## src/rtl/up_down_pkg.sv

```systemverilog
// up_down_pkg
//   Shared definitions for the UP/DOWN guessing-game judge: game state
//   encoding, LFSR width/type and the LFSR step function.
package up_down_pkg;

  localparam int unsigned LFSR_W = 4;

  typedef logic [LFSR_W-1:0] lfsr_t;

  typedef enum logic [1:0] {
    IDLE = 2'd0,
    PLAY = 2'd1,
    WIN  = 2'd2,
    LOSE = 2'd3
  } state_t;

  // Shift left, feed back bit3 ^ bit2 into bit0 (1011 -> 0111 -> 1111 -> 1110 ...).
  function automatic lfsr_t lfsr_next(input lfsr_t cur);
    return {cur[LFSR_W-2:0], cur[3] ^ cur[2]};
  endfunction

endpackage

```

## src/rtl/up_down_btn_edge.sv

```systemverilog
// up_down_btn_edge
//   Registered rising-edge one-shot for a raw level button. PULSE is high for
//   exactly one cycle, the cycle after the edge that first sees LEVEL=1 with
//   the previous sample at 0. A held button yields a single pulse.
// Ports:
//   CLK    in  clock, posedge
//   RESETN in  synchronous active-low reset (clears history and pulse)
//   LEVEL  in  raw button level
//   PULSE  out one-cycle registered pulse
module up_down_btn_edge
  import up_down_pkg::*;
(
  input  logic CLK,
  input  logic RESETN,
  input  logic LEVEL,
  output logic PULSE
);

  logic prev;

  always_ff @(posedge CLK) begin
    if (!RESETN) begin
      prev  <= '0;
      PULSE <= '0;
    end else begin
      prev  <= LEVEL;
      PULSE <= LEVEL & ~prev;
    end
  end

endmodule

```

## src/rtl/up_down_judge.sv

```systemverilog
// up_down_judge
//   Judge side of the UP/DOWN number-guessing game. A free-running LFSR
//   supplies the secret on each new game; each accepted SUBMIT compares GUESS
//   with the secret and reports UP / DOWN / CORRECT, counting tries up to
//   MAX_TRIES.
// Parameters:
//   MAX_VALUE  highest legal guess/secret, 2^k-1 (1,3,7,15)
//   MAX_TRIES  submits allowed per game (1..15)
//   SEED       nonzero LFSR reset value
// Ports:
//   CLK, RESETN          clock / synchronous active-low reset
//   GUESS[3:0]           guess sampled on an accepted submit
//   SUBMIT, NEW_GAME     raw level buttons
//   HINT_UP, HINT_DOWN   last valid guess below / above the secret
//   CORRECT, GAME_OVER   game won / game lost
//   INVALID              last submit was above MAX_VALUE
//   PLAYING              game in progress
//   TRIES[3:0]           accepted submits this game
//   SECRET[3:0]          current secret
module up_down_judge
  import up_down_pkg::*;
#(
  parameter int unsigned MAX_VALUE = 3,
  parameter int unsigned MAX_TRIES = 4,
  parameter logic [3:0]  SEED      = 4'b1011
) (
  input  logic       CLK,
  input  logic       RESETN,
  input  logic [3:0] GUESS,
  input  logic       SUBMIT,
  input  logic       NEW_GAME,
  output logic       HINT_UP,
  output logic       HINT_DOWN,
  output logic       CORRECT,
  output logic       GAME_OVER,
  output logic       INVALID,
  output logic       PLAYING,
  output logic [3:0] TRIES,
  output logic [3:0] SECRET
);

  localparam lfsr_t MAX_V     = lfsr_t'(MAX_VALUE);
  localparam lfsr_t TRY_LIMIT = lfsr_t'(MAX_TRIES);

  state_t state;
  lfsr_t  lfsr;
  logic   sub_pulse;
  logic   ng_pulse;
  lfsr_t  tries_inc;

  up_down_btn_edge u_sub_edge (
    .CLK    (CLK),
    .RESETN (RESETN),
    .LEVEL  (SUBMIT),
    .PULSE  (sub_pulse)
  );

  up_down_btn_edge u_ng_edge (
    .CLK    (CLK),
    .RESETN (RESETN),
    .LEVEL  (NEW_GAME),
    .PULSE  (ng_pulse)
  );

  assign tries_inc = TRIES + 4'd1;
  assign PLAYING   = (state == PLAY);

  always_ff @(posedge CLK) begin
    if (!RESETN) begin
      state     <= IDLE;
      lfsr      <= SEED;
      SECRET    <= '0;
      TRIES     <= '0;
      HINT_UP   <= '0;
      HINT_DOWN <= '0;
      CORRECT   <= '0;
      GAME_OVER <= '0;
      INVALID   <= '0;
    end else begin
      lfsr <= lfsr_next(lfsr);

      // NEW_GAME has priority in every state; a simultaneous submit is dropped.
      if (ng_pulse) begin
        SECRET    <= lfsr & MAX_V;
        TRIES     <= '0;
        HINT_UP   <= '0;
        HINT_DOWN <= '0;
        CORRECT   <= '0;
        GAME_OVER <= '0;
        INVALID   <= '0;
        state     <= PLAY;
      end else if (sub_pulse && state == PLAY) begin
        if (GUESS > MAX_V) begin
          INVALID <= '1;
        end else begin
          INVALID <= '0;
          TRIES   <= tries_inc;
          if (GUESS == SECRET) begin
            CORRECT   <= '1;
            HINT_UP   <= '0;
            HINT_DOWN <= '0;
            state     <= WIN;
          end else begin
            HINT_UP   <= (GUESS < SECRET);
            HINT_DOWN <= (GUESS > SECRET);
            if (tries_inc == TRY_LIMIT) begin
              GAME_OVER <= '1;
              state     <= LOSE;
            end
          end
        end
      end
    end
  end

endmodule

```

## config.mk

```make
export PLATFORM = ihp-sg13g2
export DESIGN_NAME = up_down_judge
export DESIGN_NICKNAME = d
export VERILOG_FILES = /design/src/rtl/up_down_pkg.sv /design/src/rtl/up_down_btn_edge.sv /design/src/rtl/up_down_judge.sv
export SDC_FILE = /design/constraint.sdc
export NUM_CORES = 1
export LEC_CHECK = 0
export BUFFER_PORTS_ARGS = -buffer_cell sg13g2_buf_2
export CAP_MARGIN = 0
export CORE_AREA = 18 18 81 84
export DETAILED_ROUTE_END_ITERATION = 10
export DIE_AREA = 0 0 99 102
export HOLD_SLACK_MARGIN = 0.02
export PLACE_DENSITY = 0.64
export SYNTH_ARGS = -nofsm -noshare
export SYNTH_HDL_FRONTEND = slang
export SYNTH_HIERARCHICAL = 1
export SYNTH_SLANG_ARGS = --single-unit
export TNS_END_PERCENT = 100
```

## constraint.sdc

```tcl
create_clock -name CLK -period 2.5 [get_ports CLK]
set_clock_uncertainty 0.2 [all_clocks]
set_input_delay 0.25 -clock CLK [delete_from_list [all_inputs] [get_ports CLK]]
set_output_delay 0.25 -clock CLK [all_outputs]
set_load 0.1 [all_outputs]
```

==> impl_metrics.env, run 1 <==
export IMPL_status="complete, no violations"
export IMPL_syn_inst=93
export IMPL_synth_seq_cells=21
export IMPL_fanout_violations=0
export IMPL_critPathLaunch="state[0]$_SDFFE_PN0P_"
export IMPL_io_buffers=19
export IMPL_worstSkewPairLatency_ns=0.20
export IMPL_grt_setup_unrepaired="false"
export IMPL_hp_class="input port to flip-flop"
export IMPL_nWellTaps=0
export IMPL_cp_start_kind="flip-flop"
export IMPL_first_iter_violations=32
export IMPL_start_util_pct=41.9
export IMPL_cts_tree="done"
export IMPL_die_area_um2=10100
export IMPL_hpwlAfterDp_um=2030
export IMPL_die_w_um=99
export IMPL_gp_congestion=0.470
export IMPL_tightest_slew_ns=0.219
export IMPL_busiest_layer="Metal2"
export IMPL_slowest_stage="buf_2"
export IMPL_io_pins=22
export IMPL_period_share_pct=48.6
export IMPL_total_power_uw=632
export IMPL_p_leak_nw=126
export IMPL_cp_end_kind="output pin"
export IMPL_synth_area_um2=1680
export IMPL_finish_instance_area_um2=2080
export IMPL_overflow=0
export IMPL_hp_start="RESETN"
export IMPL_hold_viol_final=0
export IMPL_drt_pass1_iterations=4
export IMPL_grt_max_degree=9
export IMPL_cts_sinks=21
export IMPL_slowest_delay_ns=0.23
export IMPL_cts_resized=0
export IMPL_crit_path_cell_trace="nor2b_1 -> buf_2"
export IMPL_cts_path_max_buffers=2
export IMPL_synth_top_cell_area_share_pct=61.3
export IMPL_post_route_drc_count=0
export IMPL_syn_area_per_cell_um2=18.0
export IMPL_synth_warnings=5
export IMPL_power_density_nw_per_um2=305
export IMPL_vias=652
export IMPL_synth_area_top_cells="dfrbpq_1, xnor2_1, a21oi_1"
export IMPL_syn2layout_area_growth_pct=23.7
export IMPL_routed_via_density=4.66
export IMPL_ant_nets=0
export IMPL_finalCoreUtilization_pct=51.8
export IMPL_period_needed_ns=1.22
export IMPL_r2r_setup_slack_ns=1.41
export IMPL_use_metal2_pct=10.9
export IMPL_worst_path_max_fanout=3
export IMPL_htreeDepth=2
export IMPL_clk_pin_slew_worst_paths_ns=0.06
export IMPL_rows=17
export IMPL_antenna_found_initial=0
export IMPL_grtUsagemetal3_pct=5.20
export IMPL_fin_setup_tns_ns=0
export IMPL_relSlewSlack_pct=91.3
export IMPL_slew_viol_final=0
export IMPL_path_class="flip-flop to output pin"
export IMPL_clock_root_buffer="buf_2"
export IMPL_setup_viol_count_final=0
export IMPL_drv_cap=0
export IMPL_first_global_vias=646
export IMPL_ys_types=23
export IMPL_endpoint="PLAYING"
export IMPL_peakVddDrop_uv=2190
export IMPL_drive_gt1_share_pct=20.7
export IMPL_nets=147
export IMPL_synth_largest_area_cell="dfrbpq_1"
export IMPL_dpl_cell_area_um2=1980
export IMPL_crit_arrival_ns=0.77
export IMPL_metal4_usage_pct=0
export IMPL_core_area_um2=4010
export IMPL_ff2ff_path_depth=4
export IMPL_drt_wl_total_um=2540
export IMPL_fillers=248
export IMPL_max_freq_mhz=823
export IMPL_wl_per_cell_um=18.2
export IMPL_grt_pass1_wl_um=4000
export IMPL_grt_usage_pct=3.88
export IMPL_diodes=0
export IMPL_timing_rr_start="state[1]$_SDFFE_PP0P_"
export IMPL_timing_rr_end="state[0]$_SDFFE_PN0P_"
export IMPL_cts_buffers=5
export IMPL_critPathRequiredTime_ns=2.05
export IMPL_die_height_um=102
export IMPL_ys_seq_area_share_pct=61.3
[logic make-up after synthesis]
| family | Yosys count | synth area share (%) |
|---|---|---|
| simple gates | 42 | 22.5 |
| flops | 21 | 61.3 |
| other cells | 4 | 1.73 |
| xor+xnor | 6 | 5.19 |
| compound gates | 12 | 6.49 |
| buf+inv | 8 | 2.81 |
[synth_stat cells]
cell type   n
a21oi_1     9
and2_1      2
and2_2      2
and3_1      1
buf_1       2
dfrbpq_1   21
inv_1       6
nand2_1     9
nand2b_1    4
nand3_1     2
nand3b_1    2
nand4_1     1
nor2_1      8
nor2b_1     3
nor2b_2     2
nor3_1      3
nor4_1      1
o21ai_1     3
or2_1       1
or2_2       1
tiehi       3
tielo       1
xnor2_1     6
[sequential cells by signal, summed over array words and instances, names as in the netlist]
name              flops
lfsr                  4
CORRECT               1
u_sub_edge/PULSE      1
u_ng_edge/PULSE       1
u_sub_edge/prev       1
INVALID               1
u_ng_edge/prev        1
HINT_UP               1
GAME_OVER             1
state                 2
TRIES                 4
HINT_DOWN             1
SECRET                2
[metal layers]
layer / wire (µm) / share of wire (%)
Metal5: 0 / 0
Metal2: 1550 / 61
Metal3: 996 / 39
Metal4: 0 / 0
[timing repair]
item,CTS,global route
hold endpoints to repair,2,0
hold buffers,2,0
setup buffers,0,0
[layout make-up]
type                       instances  area [µm²]  area share (%)
clock buffer                       5        45.4            2.19
clock inverter                     3        16.3           0.787
inverter                           6        32.7            1.57
multi-input combinational         60         573            27.6
sequential                        21        1030            49.6
tie                               23         167            8.04
timing repair buffer              22         212            10.2
[worst min-delay path by stage]
stage,to,slack (ns),cells after the start
6_report,lfsr[0]$_SDFF_PN1_,0.04,2
2_1_floorplan,u_ng_edge/PULSE$_SDFF_PN0_,0.02,1
5_1_grt,lfsr[1]$_SDFF_PN1_,0.03,2
4_1_cts,u_sub_edge/PULSE$_SDFF_PN0_,0.04,1
3_3_place_gp,u_ng_edge/PULSE$_SDFF_PN0_,0.03,1
3_5_place_dp,u_sub_edge/PULSE$_SDFF_PN0_,0.03,1
[per-stage QoR]
stage	std cells	setup slack [ns]	hold WS [ns]
detailed placement	130	1.33	0.0268
finish	140	1.28	0.0414
floorplan	112	0.899	0.0228
global route	140	1.20	0.0335
global placement	130	1.35	0.0266
CTS	140	1.27	0.0449
[cell usage in the layout, fill, tap and decap left out, types with 3 or more instances in the layout]
cell / netlist / layout
nor2b_1: 3 / 3
xnor2_1: 6 / 6
buf_2: 0 / 24
nor3_1: 3 / 3
nor2_1: 8 / 8
nand2_1: 9 / 9
o21ai_1: 3 / 3
tiehi: 3 / 21
dfrbpq_1: 21 / 21
inv_1: 6 / 9
nand2b_1: 4 / 4
a21oi_1: 9 / 9
[critical path, delay by kind of cell, from the launching register on]
kind / cells / cell delay (ns)
AND/OR/NAND/NOR: 1 / 0.12
flip-flops: 1 / 0.21
buffers and inverters: 1 / 0.23
[power by group]
part           internal, mW  switching, mW
Sequential            0.459        0.00419
Combinational        0.0165         0.0342
Clock                0.0435         0.0744
No activity file was read; power rests on OpenSTA's default activity.
==> inputs of run 2 (changes only) <==
PLACE_DENSITY = 0.66   (was 0.64)
clock period = 1 ns   (was 2.5 ns; I/O delays follow)
==> run 2 against run 1 <==
The run now ends with setup timing unresolved. First-iteration DRC count up 63%. Cell count up 12%. Die area unchanged. Register-to-register slack worse by 1.5 ns. Clock power up 150%. Global-route usage up 0.58 points. Sequential power rose to 2.5 times the previous value. Largest cell class unchanged. Largest power group unchanged. Highest routed layer is now Metal4.
==> impl_metrics.env, run 2 (synthesized netlist as in run 1, its figures left out) <==
export IMPL_max_freq_mhz=948
export IMPL_violations="setup timing"
export IMPL_slew_viol_final=0
export IMPL_vias=756
export IMPL_ff2ff_path_depth=5
export IMPL_gp_congestion=0.470
export IMPL_drv_cap=0
export IMPL_finalCoreUtilization_pct=59.1
export IMPL_top_regs="TRIES: 4 flops, lfsr: 4 flops"
export IMPL_clock_root_buffer="buf_2"
export IMPL_wl_per_cell_um=18.7
export IMPL_worst_slack_ns=-0.0548
export IMPL_antenna_found_initial=0
export IMPL_p_leak_nw=114
export IMPL_wl_metal4_um=67
export IMPL_cp_start_kind="flip-flop"
export IMPL_cts_sinks=21
export IMPL_clk_pin_slew_worst_paths_ns=0.06
export IMPL_first_iter_violations=52
export IMPL_cp_end_kind="flip-flop"
export IMPL_post_route_drc_count=0
export IMPL_fillers=226
export IMPL_grt_usage_pct=4.46
export IMPL_finish_instance_area_um2=2370
export IMPL_timing_rr_end="TRIES[3]$_SDFFE_PP0P_"
export IMPL_cts_buffers=5
export IMPL_layout_commonest_cell="buf_2"
export IMPL_worst_path_max_fanout=4
export IMPL_start_util_pct=41.9
export IMPL_final_cell_mix="buf_2, tiehi, dfrbpq_1"
export IMPL_period_share_pct=105
export IMPL_crit_arrival_ns=0.94
export IMPL_fanout_violations=0
export IMPL_relSlewSlack_pct=91.4
export IMPL_die_height_um=102
export IMPL_nWellTaps=0
export IMPL_hp_start="GUESS[1]"
export IMPL_critPathRequiredTime_ns=0.89
export IMPL_first_global_vias=797
export IMPL_io_buffers=19
export IMPL_die_w_um=99
export IMPL_peakVddDrop_uv=5030
export IMPL_grt_pass1_wl_um=4700
export IMPL_nets=164
export IMPL_drt_pass1_iterations=4
export IMPL_drt_wl_total_um=2940
export IMPL_routed_via_density=4.82
export IMPL_syn2layout_area_growth_pct=41.2
export IMPL_worstSkewPairLatency_ns=0.20
export IMPL_period_needed_ns=1.05
export IMPL_grt_setup_unrepaired="true"
export IMPL_hp_class="input port to flip-flop"
export IMPL_cts_path_max_buffers=2
export IMPL_overflow=0
export IMPL_die_area_um2=10100
export IMPL_ant_nets=0
export IMPL_path_class="flip-flop to flip-flop"
export IMPL_io_pins=22
export IMPL_min_to="HINT_DOWN$_SDFFE_PP0P_"
export IMPL_hold_viol_final=0
export IMPL_diodes=0
export IMPL_r2r_setup_slack_ns=-0.05
export IMPL_tightest_slew_ns=0.217
export IMPL_dpl_cell_area_um2=2110
export IMPL_rows=17
export IMPL_timing_rr_start="state[0]$_SDFFE_PN0P_"
export IMPL_cts_tree="done"
export IMPL_hpwlAfterDp_um=2150
export IMPL_status="finished with violations"
export IMPL_power_density_nw_per_um2=684
export IMPL_setup_viol_count_final=7
export IMPL_core_area_um2=4010
export IMPL_grt_max_degree=8
export IMPL_metal2_length_um=1670
export IMPL_drive_gt1_share_pct=32.5
export IMPL_metal3_length_um=1200
export IMPL_htreeDepth=2
export IMPL_worstHoldPathCells=5
[run 2: cell count changes in the layout (fill, tap and decap cells not counted), moves of 3 or more]
cell,change
dfrbpq_2,+6
buf_4,+3
dfrbpq_1,-6
dlygate4sd3_1,+4
buf_1,+8
buf_8,+3
[run 2: worst max path at each step]
| stage | start | end | slack (ns) | depth (start not counted) |
|---|---|---|---|---|
| finish | state[0]$_SDFFE_PN0P_ | TRIES[3]$_SDFFE_PP0P_ | -0.05 | 5 |
| global route | state[0]$_SDFFE_PN0P_ | HINT_UP$_SDFFE_PP0P_ | -0.13 | 5 |
| CTS | state[1]$_SDFFE_PP0P_ | TRIES[3]$_SDFFE_PP0P_ | -0.05 | 5 |
| detailed placement | state[1]$_SDFFE_PP0P_ | TRIES[3]$_SDFFE_PP0P_ | -0.05 | 5 |
| global placement | state[1]$_SDFFE_PP0P_ | TRIES[3]$_SDFFE_PP0P_ | -0.04 | 5 |
| floorplan | state[0]$_SDFFE_PN0P_ | HINT_DOWN$_SDFFE_PP0P_ | -0.24 | 4 |
[run 2: stage by stage]
step / std cells / total power [mW] / worst slack [ns] / setup TNS, ns / hold WS (ns)
finish: 157 / 1.62 / -0.0548 / -0.229 / 0.0350
global route: 157 / 1.69 / -0.128 / -0.952 / 0.0428
floorplan: 112 / 1.27 / -0.240 / -0.952 / -0.0357
CTS: 156 / 1.62 / -0.0549 / -0.227 / 0.0185
detailed placement: 140 / 1.31 / -0.0480 / -0.0501 / 0.0270
global placement: 140 / 1.31 / -0.0428 / -0.0433 / 0.0264
[run 2: power breakdown]
| part | switching [mW] | internal, mW |
|---|---|---|
| Combinational | 0.0968 | 0.0704 |
| Sequential | 0.0101 | 1.15 |
| Clock | 0.185 | 0.109 |
| Total | 0.291 | 1.33 |
[run 2: critical path, cell delays in order, from the launching register on]
cell,delay (ns)
dfrbpq_1,0.20
nand3b_1,0.11
buf_4,0.11
nor4_2,0.15
xnor2_1,0.12
nor2_1,0.05
[run 2: metal layers]
layer   vias to the layer above  part of all wire [%]  track usage [%]
Metal4                        0                   2.3           0.0470
Metal1                      415                     -                -
Metal5                        -                     0                0
Metal2                      326                    57             12.0
Metal3                       15                    41             6.39
[run 2: area by class of cell]
class	count	area, µm²	area share [%]
flip-flops and latches	21	1040	43.9
inverters	6	34.5	1.45
clock inverters	3	16.3	0.689
tie cells	23	167	7.04
multi-input cells	60	626	26.4
clock buffers	5	45.4	1.91
repair buffers	39	441	18.6
[run 2: what timing repair did]
| item | in CTS | in global routing |
|---|---|---|
| hold buffers | 6 | 0 |
| endpoints found under the setup margin | 7 | 15 |
| cloned | 0 | 0 |
| resized for setup | 5 | 10 |
| hold endpoints to repair | 13 | 0 |
| pin swaps | 3 | 8 |
| setup buffers | 2 | 1 |
